===== config.mk =====
export PLATFORM = asap7
export DESIGN_NAME = fl_collector
export DESIGN_NICKNAME = d
export VERILOG_FILES = /design/src/rtl/fl_collector.sv
export SDC_FILE = /design/constraint.sdc
export NUM_CORES = 1
export LEC_CHECK = 0
export ABC_AREA = 0
export BUFFER_PORTS_ARGS = -buffer_cell BUFx4_ASAP7_75t_R
export CORE_AREA = 1 1 11.5 11.7
export CORNER = TC
export DETAILED_ROUTE_END_ITERATION = 10
export DIE_AREA = 0 0 12.5 12.7
export GPL_ROUTABILITY_DRIVEN = 1
export HOLD_SLACK_MARGIN = 2.0
export PLACE_DENSITY = 0.75
export SKIP_LAST_GASP = 1
export SYNTH_ARGS = -nofsm -noshare
export SYNTH_HDL_FRONTEND = slang
export SYNTH_SLANG_ARGS = --single-unit

===== constraint.sdc =====
# times in ps, capacitances in fF
create_clock -name CLK -period 640 [get_ports CLK]
set_input_delay 96 -clock CLK [delete_from_list [all_inputs] [get_ports CLK]]
set_output_delay 96 -clock CLK [all_outputs]
set_load 2 [all_outputs]

===== src/rtl/fl_collector.sv =====
// fl_collector: merges INPUT_COUNT FrameLink streams onto one output with
// frame-atomic round-robin arbitration and a combinational data path.
module fl_collector #(
    parameter int DATA_WIDTH  = 64,
    parameter int DREM_WIDTH  = 3,
    parameter int INPUT_COUNT = 4
) (
    input  logic                              CLK,
    input  logic                              RESET,
    input  logic [INPUT_COUNT*DATA_WIDTH-1:0] RX_DATA,
    input  logic [INPUT_COUNT*DREM_WIDTH-1:0] RX_REM,
    input  logic [INPUT_COUNT-1:0]            RX_SOF_N,
    input  logic [INPUT_COUNT-1:0]            RX_EOF_N,
    input  logic [INPUT_COUNT-1:0]            RX_SOP_N,
    input  logic [INPUT_COUNT-1:0]            RX_EOP_N,
    input  logic [INPUT_COUNT-1:0]            RX_SRC_RDY_N,
    output logic [INPUT_COUNT-1:0]            RX_DST_RDY_N,
    output logic [DATA_WIDTH-1:0]             TX_DATA,
    output logic [DREM_WIDTH-1:0]             TX_REM,
    output logic                              TX_SOF_N,
    output logic                              TX_EOF_N,
    output logic                              TX_SOP_N,
    output logic                              TX_EOP_N,
    output logic                              TX_SRC_RDY_N,
    input  logic                              TX_DST_RDY_N
);
    localparam int GW = $clog2(INPUT_COUNT);
    localparam logic [0:0] S_IDLE   = 1'b0;
    localparam logic [0:0] S_LOCKED = 1'b1;

    logic [0:0]    state_q, state_d;
    logic [GW-1:0] gnt_q, gnt_d, ptr_q, ptr_d;
    logic [GW-1:0] req_port;
    logic          req_hit;
    logic          tx_last;

    // Port index p+k wrapped modulo INPUT_COUNT (works for non-power-of-two counts).
    function automatic logic [GW-1:0] next_port(input logic [GW-1:0] p, input int k);
        int s;
        s = int'(p) + k;
        return GW'(s >= INPUT_COUNT ? s - INPUT_COUNT : s);
    endfunction

    // Scan downwards so the port closest to ptr, in cyclic order, is the one kept.
    always_comb begin
        req_hit  = 1'b0;
        req_port = ptr_q;
        for (int k = INPUT_COUNT - 1; k >= 0; k--) begin
            if (!RX_SRC_RDY_N[next_port(ptr_q, k)]) begin
                req_hit  = 1'b1;
                req_port = next_port(ptr_q, k);
            end
        end
    end

    always_comb begin
        TX_DATA      = '0;
        TX_REM       = '0;
        TX_SOF_N     = 1'b1;
        TX_EOF_N     = 1'b1;
        TX_SOP_N     = 1'b1;
        TX_EOP_N     = 1'b1;
        TX_SRC_RDY_N = 1'b1;
        RX_DST_RDY_N = '1;
        for (int i = 0; i < INPUT_COUNT; i++) begin
            if (state_q == S_LOCKED && gnt_q == GW'(i)) begin
                TX_DATA         = RX_DATA[i*DATA_WIDTH +: DATA_WIDTH];
                TX_REM          = RX_REM[i*DREM_WIDTH +: DREM_WIDTH];
                TX_SOF_N        = RX_SOF_N[i];
                TX_EOF_N        = RX_EOF_N[i];
                TX_SOP_N        = RX_SOP_N[i];
                TX_EOP_N        = RX_EOP_N[i];
                TX_SRC_RDY_N    = RX_SRC_RDY_N[i];
                RX_DST_RDY_N[i] = TX_DST_RDY_N;
            end
        end
    end

    assign tx_last = !TX_SRC_RDY_N && !TX_DST_RDY_N && !TX_EOF_N;

    always_comb begin
        state_d = state_q;
        gnt_d   = gnt_q;
        ptr_d   = ptr_q;
        if (state_q == S_IDLE && req_hit) begin
            state_d = S_LOCKED;
            gnt_d   = req_port;
        end
        if (state_q == S_LOCKED && tx_last) begin
            state_d = S_IDLE;
            ptr_d   = next_port(gnt_q, 1);
        end
    end

    always_ff @(posedge CLK) begin
        if (RESET) begin
            state_q <= S_IDLE;
            gnt_q   <= '0;
            ptr_q   <= '0;
        end else begin
            state_q <= state_d;
            gnt_q   <= gnt_d;
            ptr_q   <= ptr_d;
        end
    end
endmodule


==> results.toml, run 1 <==
[critical_path]
crit_path_max_incr_delay_ps = 98
crit_slowest_cell = "AND2x2"
cp-start-kind = "flip-flop"
critPathArrivalTime_ps = 419
worstPathRequired_ps = 544
path_class = "flip-flop to output pin"
crit_family = "simple AND/OR/NAND/NOR gates"
critPathCaptureType = "output pin"
crit_chain = "BUFx3 -> AND2x2 -> AO32x1 -> AO221x1 -> BUFx4"
crit_fanout = 70
crit_buf_inv = 2

[synthesis]
ys_warn_count = 1
synth_common_cells = "71 x AO32x1, 70 x AO221x1, 34 x BUFx2, 18 x INVx1, 8 x AND2x2"
postSynthCellCount = 249
synth_area_leaders = "AO221x1 36%, AO32x1 29%, BUFx2 8.6%"
syn-num-nets = 540
synth-seq-cells = 5
synth_top_cell_by_area = "AO221x1"
syn_area_per_cell_um2 = 0.115
ys.flop_type = "DFFHQNx1"
synth_top_area_share_pct = 35.6
yosysMostFrequentCell = "AO32x1"
synthDistinctLibCells = 26
seq_area_frac_synth_pct = 5.08
async_flop_share_pct = 0
synth_area_um2 = 28.7

[die]
ios = 367
die-width_um = 12.5
start_util_pct = 26.1
row_count = 39
die_h_um = 12.7
die_area_um2 = 159
core_area_um2 = 110

[timing]
finalMaxSlewViolations = 0
timing.fmax_mhz = 1940
hold_violations = 0
setup_tns_ps = 0
layout_setup_ws_ps = 125
min_period_ps = 515
worst_pin_slew_ps = 250
final.setup_skew_ps = 1.67
setup_viol = 0
finalCritPeriodShare_pct = 80.4
max-slew-margin-rel_pct = 21.8
rsz0062_at_grt = "no"
holdWs_ps = 71.1

[detailed_routing]
wl_m2_um = 592
highest_layer = "M5"
num_vias = 5131
wl_per_cell_um = 2.97
wl_m3_um = 793
drc = 0
wl_um = 1970
postRouteAntennaNets = 0
drtPass1Iterations = 5
first_iter_violations = 254
m4_length_um = 373
post_drt_via_cell_ratio = 7.74

[placement]
place_ws_ps = 197
dp_cells = 659
portBuffers = 366
placed_area_um2 = 65.7
gp_congestion = 0.575
place_hpwl_um = 1620

[cts]
cts_max_level = 1
cts-hold-fix-buffers = 0
cts_tree = "built"
cts.sinks = 5
cts_resized = 0
cts_setup_buffers = 0
cts_inserted_buffers = 3
cts_buffer_depth = 2
clk_latency_ps = 37
root_buffer = "BUFx2"
clk_pin_slew_worst_paths_ps = 13

[power_and_ir_drop]
ir_drop_mv = 0.951
leakagePower_nw = 65.2
power.density_nw_per_um2 = 2360

[global_routing]
grt_start_max_net_pins = 71
grt_use_total_pct = 14.0
grt_pass1_vias = 4770
grt_pass1_wl_um = 2790
grt_overflow_total = 0

[layout]
layout.nets = 877
n_antenna_cell = 0
nFillCells = 578
design_area_um2 = 66.0
stdcell_count = 663
synthToLayoutAreaGrowth_pct = 130
drive_above_1_share_pct = 67.2

[outcome]
outcome = "finished, final reports clean"

[min_path]
hold_path.class = "flip-flop to flip-flop"

[flow_run]
maxCapViolations = 0
cell type report:
type,instances,area [um2],share of cell area (%)
Sequential cell,5,1.47,2.23
Timing Repair Buffer,369,37.6,57.0
Tap cell,78,2.27,3.45
Multi-Input combinational cell,188,23.5,35.6
Inverter,19,0.846,1.28
Clock buffer,4,0.292,0.442
flip-flops by register name (all words and copies together), names as in the netlist:
name	count
gnt_q	2
state_q	1
ptr_q	2
final timing paths:
kind,start,endpoint,slack [ps],cells past startpoint
worst max register to register,gnt_q[0],state_q,323,6
worst max-delay path,gnt_q[1],TX_DATA[23],125,5
worst min-delay path,ptr_q[1],ptr_q[1],71,1
worst min register to register,ptr_q[1],ptr_q[1],71,1
metrics by stage:
stage	util [%]	power (mW)
after CTS	60.1	0.156
after global placement	59.9	0.145
after detailed placement	59.9	0.146
after floorplan	-	0.0663
after global routing	60.1	0.161
final	60.1	0.156
where the power goes:
part | internal (mW) | switching [mW] | leakage, nW
Clock | 0.00625 | 0.00412 | 0.273
Sequential | 0.0101 | 0.00130 | 1.17
Combinational | 0.0877 | 0.0461 | 63.7
Total | 0.104 | 0.0516 | 65.2
kinds of logic after synthesis:
kind of cell,Yosys count,share of synthesized area (%)
AND/OR/NAND/NOR,27,9.25
XOR/XNOR,1,0.559
AO/OA/AOI/OAI,160,72.1
flip-flops,5,5.08
buffers and inverters,56,13.0
metal layers:
layer | GRT usage, % | up-vias
M7 | 0 | -
M6 | 0 | 0
M5 | 7.42 | 0
M4 | 9.47 | 218
M3 | 24.6 | 601
M2 | 28.0 | 2491
M1 | - | 1821
cell usage in the layout, fill, tap and decap left out, types with 3 or more instances in the layout:
| cell | instances |
|---|---|
| AND2x2 | 8 |
| NOR2x1 | 3 |
| NAND2x1 | 7 |
| BUFx4 | 366 |
| INVx1 | 18 |
| DFFHQNx1 | 4 |
| OA211x2 | 4 |
| AND3x1 | 3 |
| BUFx2 | 4 |
| AO221x1 | 70 |
| AO21x1 | 6 |
| AO32x1 | 71 |
| BUFx3 | 3 |
Note: power is estimated with default switching activity, not from simulation.
==> inputs of run 2 (changes only) <==
CORE_AREA = 1 1 11.6 11.8   (was 1 1 11.5 11.7)
DIE_AREA = 0 0 12.6 12.8   (was 0 0 12.5 12.7)
PLACE_DENSITY = 0.76   (was 0.75)
clock period = 460 ps   (was 640 ps; I/O delays follow)
==> results.toml, run 2 (synthesis gave the netlist of run 1 again) <==
[outcome]
outcome = "finished, final reports clean"

[timing]
setup_viol = 0
rsz0062_at_grt = "no"
min_period_ps = 449
final.setup_skew_ps = 1.76
timing.fmax_mhz = 2230
holdWs_ps = 51.8
max-slew-margin-rel_pct = 53.3
finalCritPeriodShare_pct = 97.5
setup_tns_ps = 0
finalMaxSlewViolations = 0
hold_violations = 0
worst_pin_slew_ps = 150

[die]
row_count = 39
start_util_pct = 25.9
core_area_um2 = 111
ios = 367
die_area_um2 = 161
die-width_um = 12.6
die_h_um = 12.8

[global_routing]
grt_start_max_net_pins = 64
grt_use_total_pct = 13.8
grt_overflow_total = 0
grt_pass1_vias = 4806
grt_pass1_wl_um = 2840

[layout]
final_common_cell = "BUFx4"
drive_above_1_share_pct = 67.4
top_regs = "gnt_q (2), ptr_q (2), state_q (1)"
synthToLayoutAreaGrowth_pct = 132
layout.nets = 881
n_antenna_cell = 0
nFillCells = 593
final_cell_mix = "366 x BUFx4, 71 x AO32x1, 70 x AO221x1"

[critical_path]
worstPathRequired_ps = 391
path_class = "flip-flop to output pin"
critPathArrivalTime_ps = 380
cp-start-kind = "flip-flop"
crit_fanout = 63
critPathCaptureType = "output pin"

[detailed_routing]
post_drt_via_cell_ratio = 7.79
wl_um = 1980
drc = 0
num_vias = 5194
drtPass1Iterations = 4
first_iter_violations = 257
wl_per_cell_um = 2.97
postRouteAntennaNets = 0

[power_and_ir_drop]
switchingPower_mw = 0.0722
p_comb_share_pct = 86.6
power.density_nw_per_um2 = 3280
p_clk_share_pct = 6.4
p_int_mw = 0.146
swShare_pct = 33.1
ir_drop_mv = 1.36
power.share.sequential_pct = 7.0
leakagePower_nw = 66.3

[placement]
place_hpwl_um = 1650
gp_congestion = 0.592
portBuffers = 366

[cts]
cts-hold-fix-buffers = 0
cts_max_level = 1
root_buffer = "BUFx2"
cts_inserted_buffers = 3
cts_resized = 0
cts_buffer_depth = 2
clk_latency_ps = 36
cts_tree = "built"
clk_pin_slew_worst_paths_ps = 13
cts_setup_buffers = 0
cts.sinks = 5

[min_path]
hold_path.class = "primary input to flip-flop"

[flow_run]
maxCapViolations = 0
run 2: changes by cell type in the layout (fill, tap and decap cells not counted), sizes merged:
cell  before  now
BUF      373  377
run 2: final timing paths:
check / start / endpoint / slack (ps) / cells past startpoint
worst max register to register: gnt_q[1] / state_q / 155 / 6
worst min-delay path: RESET / ptr_q[1] / 52 / 2
worst min register to register: ptr_q[1] / ptr_q[1] / 70 / 1
worst max-delay path: gnt_q[1] / TX_DATA[15] / 11 / 6
run 2: worst max-delay path, cell delays in order, from the launching register on:
cell and delay (ps):
DFFHQNx2 64, BUFx6f 32, NOR2x1 51, AND2x2 45, BUFx6f 34, AO221x1 46, BUFx4 27
run 2: routing by layer:
metal  track usage (%)  up-vias  wire length [um]
M1                   -     1830                 -
M2                29.1     2501               635
M3                23.0      648               786
M4                9.40      215               354
M5                6.98        0               201
M6                   0        0                 0
M7                   0        -                 0
run 2: stage by stage:
stage / util (%) / cells / cell area, um2 / worst slack (ps) / total power [mW]
after floorplan: - / 249 / 28.7 / 165 / 0.0922
after global placement: 59.7 / 663 / 66.2 / 74.5 / 0.204
after detailed placement: 59.7 / 663 / 66.2 / 70.2 / 0.204
after CTS: 60.0 / 667 / 66.5 / 30.9 / 0.219
after global routing: 60.0 / 667 / 66.5 / 2.75 / 0.225
final: 60.0 / 667 / 66.5 / 11.5 / 0.218
run 2: power groups by stage:
| stage | registers [mW] | clock network, mW | logic [mW] |
|---|---|---|---|
| 2_1_floorplan | 0.0152 | 0 | 0.0769 |
| 3_3_place_gp | 0.0155 | 0 | 0.188 |
| 4_1_cts | 0.0153 | 0.0141 | 0.189 |
| 3_5_place_dp | 0.0156 | 0 | 0.189 |
| 5_1_grt | 0.0153 | 0.0147 | 0.195 |
| 6_report | 0.0153 | 0.0140 | 0.189 |
run 2: area by class of cell:
cell class                      instances  area (um2)  share of cell area (%)
Clock buffer                            4       0.292                   0.438
Inverter                               19       0.846                    1.27
Multi-Input combinational cell        188        23.5                    35.3
Sequential cell                         5        1.47                    2.21
Tap cell                               78        2.27                    3.42
Timing Repair Buffer                  373        38.1                    57.3
==> inputs of run 3 (changes only) <==
BUFFER_PORTS_ARGS = not set   (was -buffer_cell BUFx4_ASAP7_75t_R)
CORE_AREA = 2 2 10.5 10.7   (was 1 1 11.6 11.8)
DIE_AREA = 0 0 12.5 12.7   (was 0 0 12.6 12.8)
DONT_BUFFER_PORTS = 1   (was not set)
PLACE_DENSITY = 0.61   (was 0.76)
==> results.toml, run 3 (synthesis gave the netlist of run 1 again) <==
[timing]
worst_pin_slew_ps = 111
setup_tns_ps = 0
final.setup_skew_ps = 1.45
max-slew-margin-rel_pct = 65.5
holdWs_ps = 24.7
layout_setup_ws_ps = 42.1
setup_viol = 0
hold_violations = 0
finalCritPeriodShare_pct = 90.8
rsz0062_at_grt = "no"
min_period_ps = 418
finalMaxSlewViolations = 0
timing.fmax_mhz = 2390

[detailed_routing]
postRouteAntennaNets = 0
first_iter_violations = 195
wl_per_cell_um = 6.32
drtPass1Iterations = 4
wl_um = 1820
post_drt_via_cell_ratio = 12.9
drc = 0
num_vias = 3707

[placement]
place_hpwl_um = 1600
place_ws_ps = 90.3
portBuffers = 0
gp_congestion = 0.601

[critical_path]
crit_buf_inv = 1
reg2reg_setup_slack_ps = 123
path_class = "flip-flop to output pin"
crit_fanout = 30
path_depth = 5
cp-start-kind = "flip-flop"
crit_chain = "NOR2x2 -> AND2x2 -> BUFx3 -> AO32x1 -> AO221x1"
crit_family = "simple AND/OR/NAND/NOR gates"
reg2reg_depth = 6
critPathCapture = "TX_DATA[40]"
rr_endpoint = "state_q"
crit_path_max_incr_delay_ps = 89
crit_slowest_cell = "DFFHQNx1"
r2r_start = "gnt_q[0]"
critPathArrivalTime_ps = 349
worstPathRequired_ps = 391
crit_path_start = "gnt_q[0]"
critPathCaptureType = "output pin"

[cts]
clk_pin_slew_worst_paths_ps = 13
cts_buffer_depth = 2
root_buffer = "BUFx2"
cts.sinks = 5
clk_latency_ps = 37
cts_resized = 0
cts_inserted_buffers = 3
cts_tree = "built"
cts_max_level = 1
cts-hold-fix-buffers = 0
cts_setup_buffers = 0

[global_routing]
grt_start_max_net_pins = 37
grt_overflow_total = 0
grt_pass1_vias = 3244
grt_pass1_wl_um = 2400
grt_use_total_pct = 12.3

[layout]
n_antenna_cell = 0
layout.nets = 518
drive_above_1_share_pct = 15.0
final_cell_mix = "71 x AO32x1, 70 x AO221x1, 18 x INVx1"
top_regs = "gnt_q (2), ptr_q (2), state_q (1)"
synthToLayoutAreaGrowth_pct = 0.559
fin_util_pct = 40.9
nFillCells = 320
final_common_cell = "AO32x1"

[die]
core_area_um2 = 70.5
ios = 367
die_area_um2 = 159
row_count = 31
die-width_um = 12.5
start_util_pct = 40.7
die_h_um = 12.7

[flow_run]
maxCapViolations = 0

[power_and_ir_drop]
ir_drop_mv = 0.626
p_total_mw = 0.113
leakagePower_nw = 20.0
power.density_nw_per_um2 = 3910

[outcome]
outcome = "finished, final reports clean"

[min_path]
hold_path.class = "primary input to flip-flop"
run 3: how the worst min path moves through the flow:
stage | start | cells after the start | endpoint
finish | RESET | 1 | ptr_q[1]
detailed placement | RESET | 1 | ptr_q[1]
CTS | RESET | 1 | ptr_q[1]
global placement | RESET | 1 | ptr_q[1]
floorplan | ptr_q[1] | 1 | ptr_q[1]
global route | RESET | 1 | ptr_q[1]
run 3: stage by stage:
step,std cells,cell area (um2)
final,288,28.8
after global routing,288,28.8
after CTS,288,28.8
after detailed placement,284,28.5
after global placement,284,28.5
after floorplan,249,28.7
run 3: cell type report:
cell class / count / area, um2 / area share, %
Multi-Input combinational cell: 188 / 23.5 / 81.4
Tap cell: 62 / 1.81 / 6.27
Sequential cell: 5 / 1.47 / 5.11
Timing Repair Buffer: 10 / 0.933 / 3.24
Inverter: 19 / 0.846 / 2.93
Clock buffer: 4 / 0.292 / 1.01
run 3: report_power, final:
group	total, mW	internal [mW]	switching, mW	leakage (nW)
registers	0.0165	0.0141	0.00243	1.17
clock network	0.0144	0.00870	0.00571	0.273
logic	0.0819	0.0335	0.0483	18.6
run 3: routing by layer:
layer	wire, um	track usage [%]	share of wire, %	vias up
M4	500	14.9	27	221
M1	-	-	-	1103
M5	268	10.5	15	6
M6	1	0.119	0.055	2
M7	1	0	0.055	-
M2	394	17.9	22	1711
M3	652	19.4	36	664
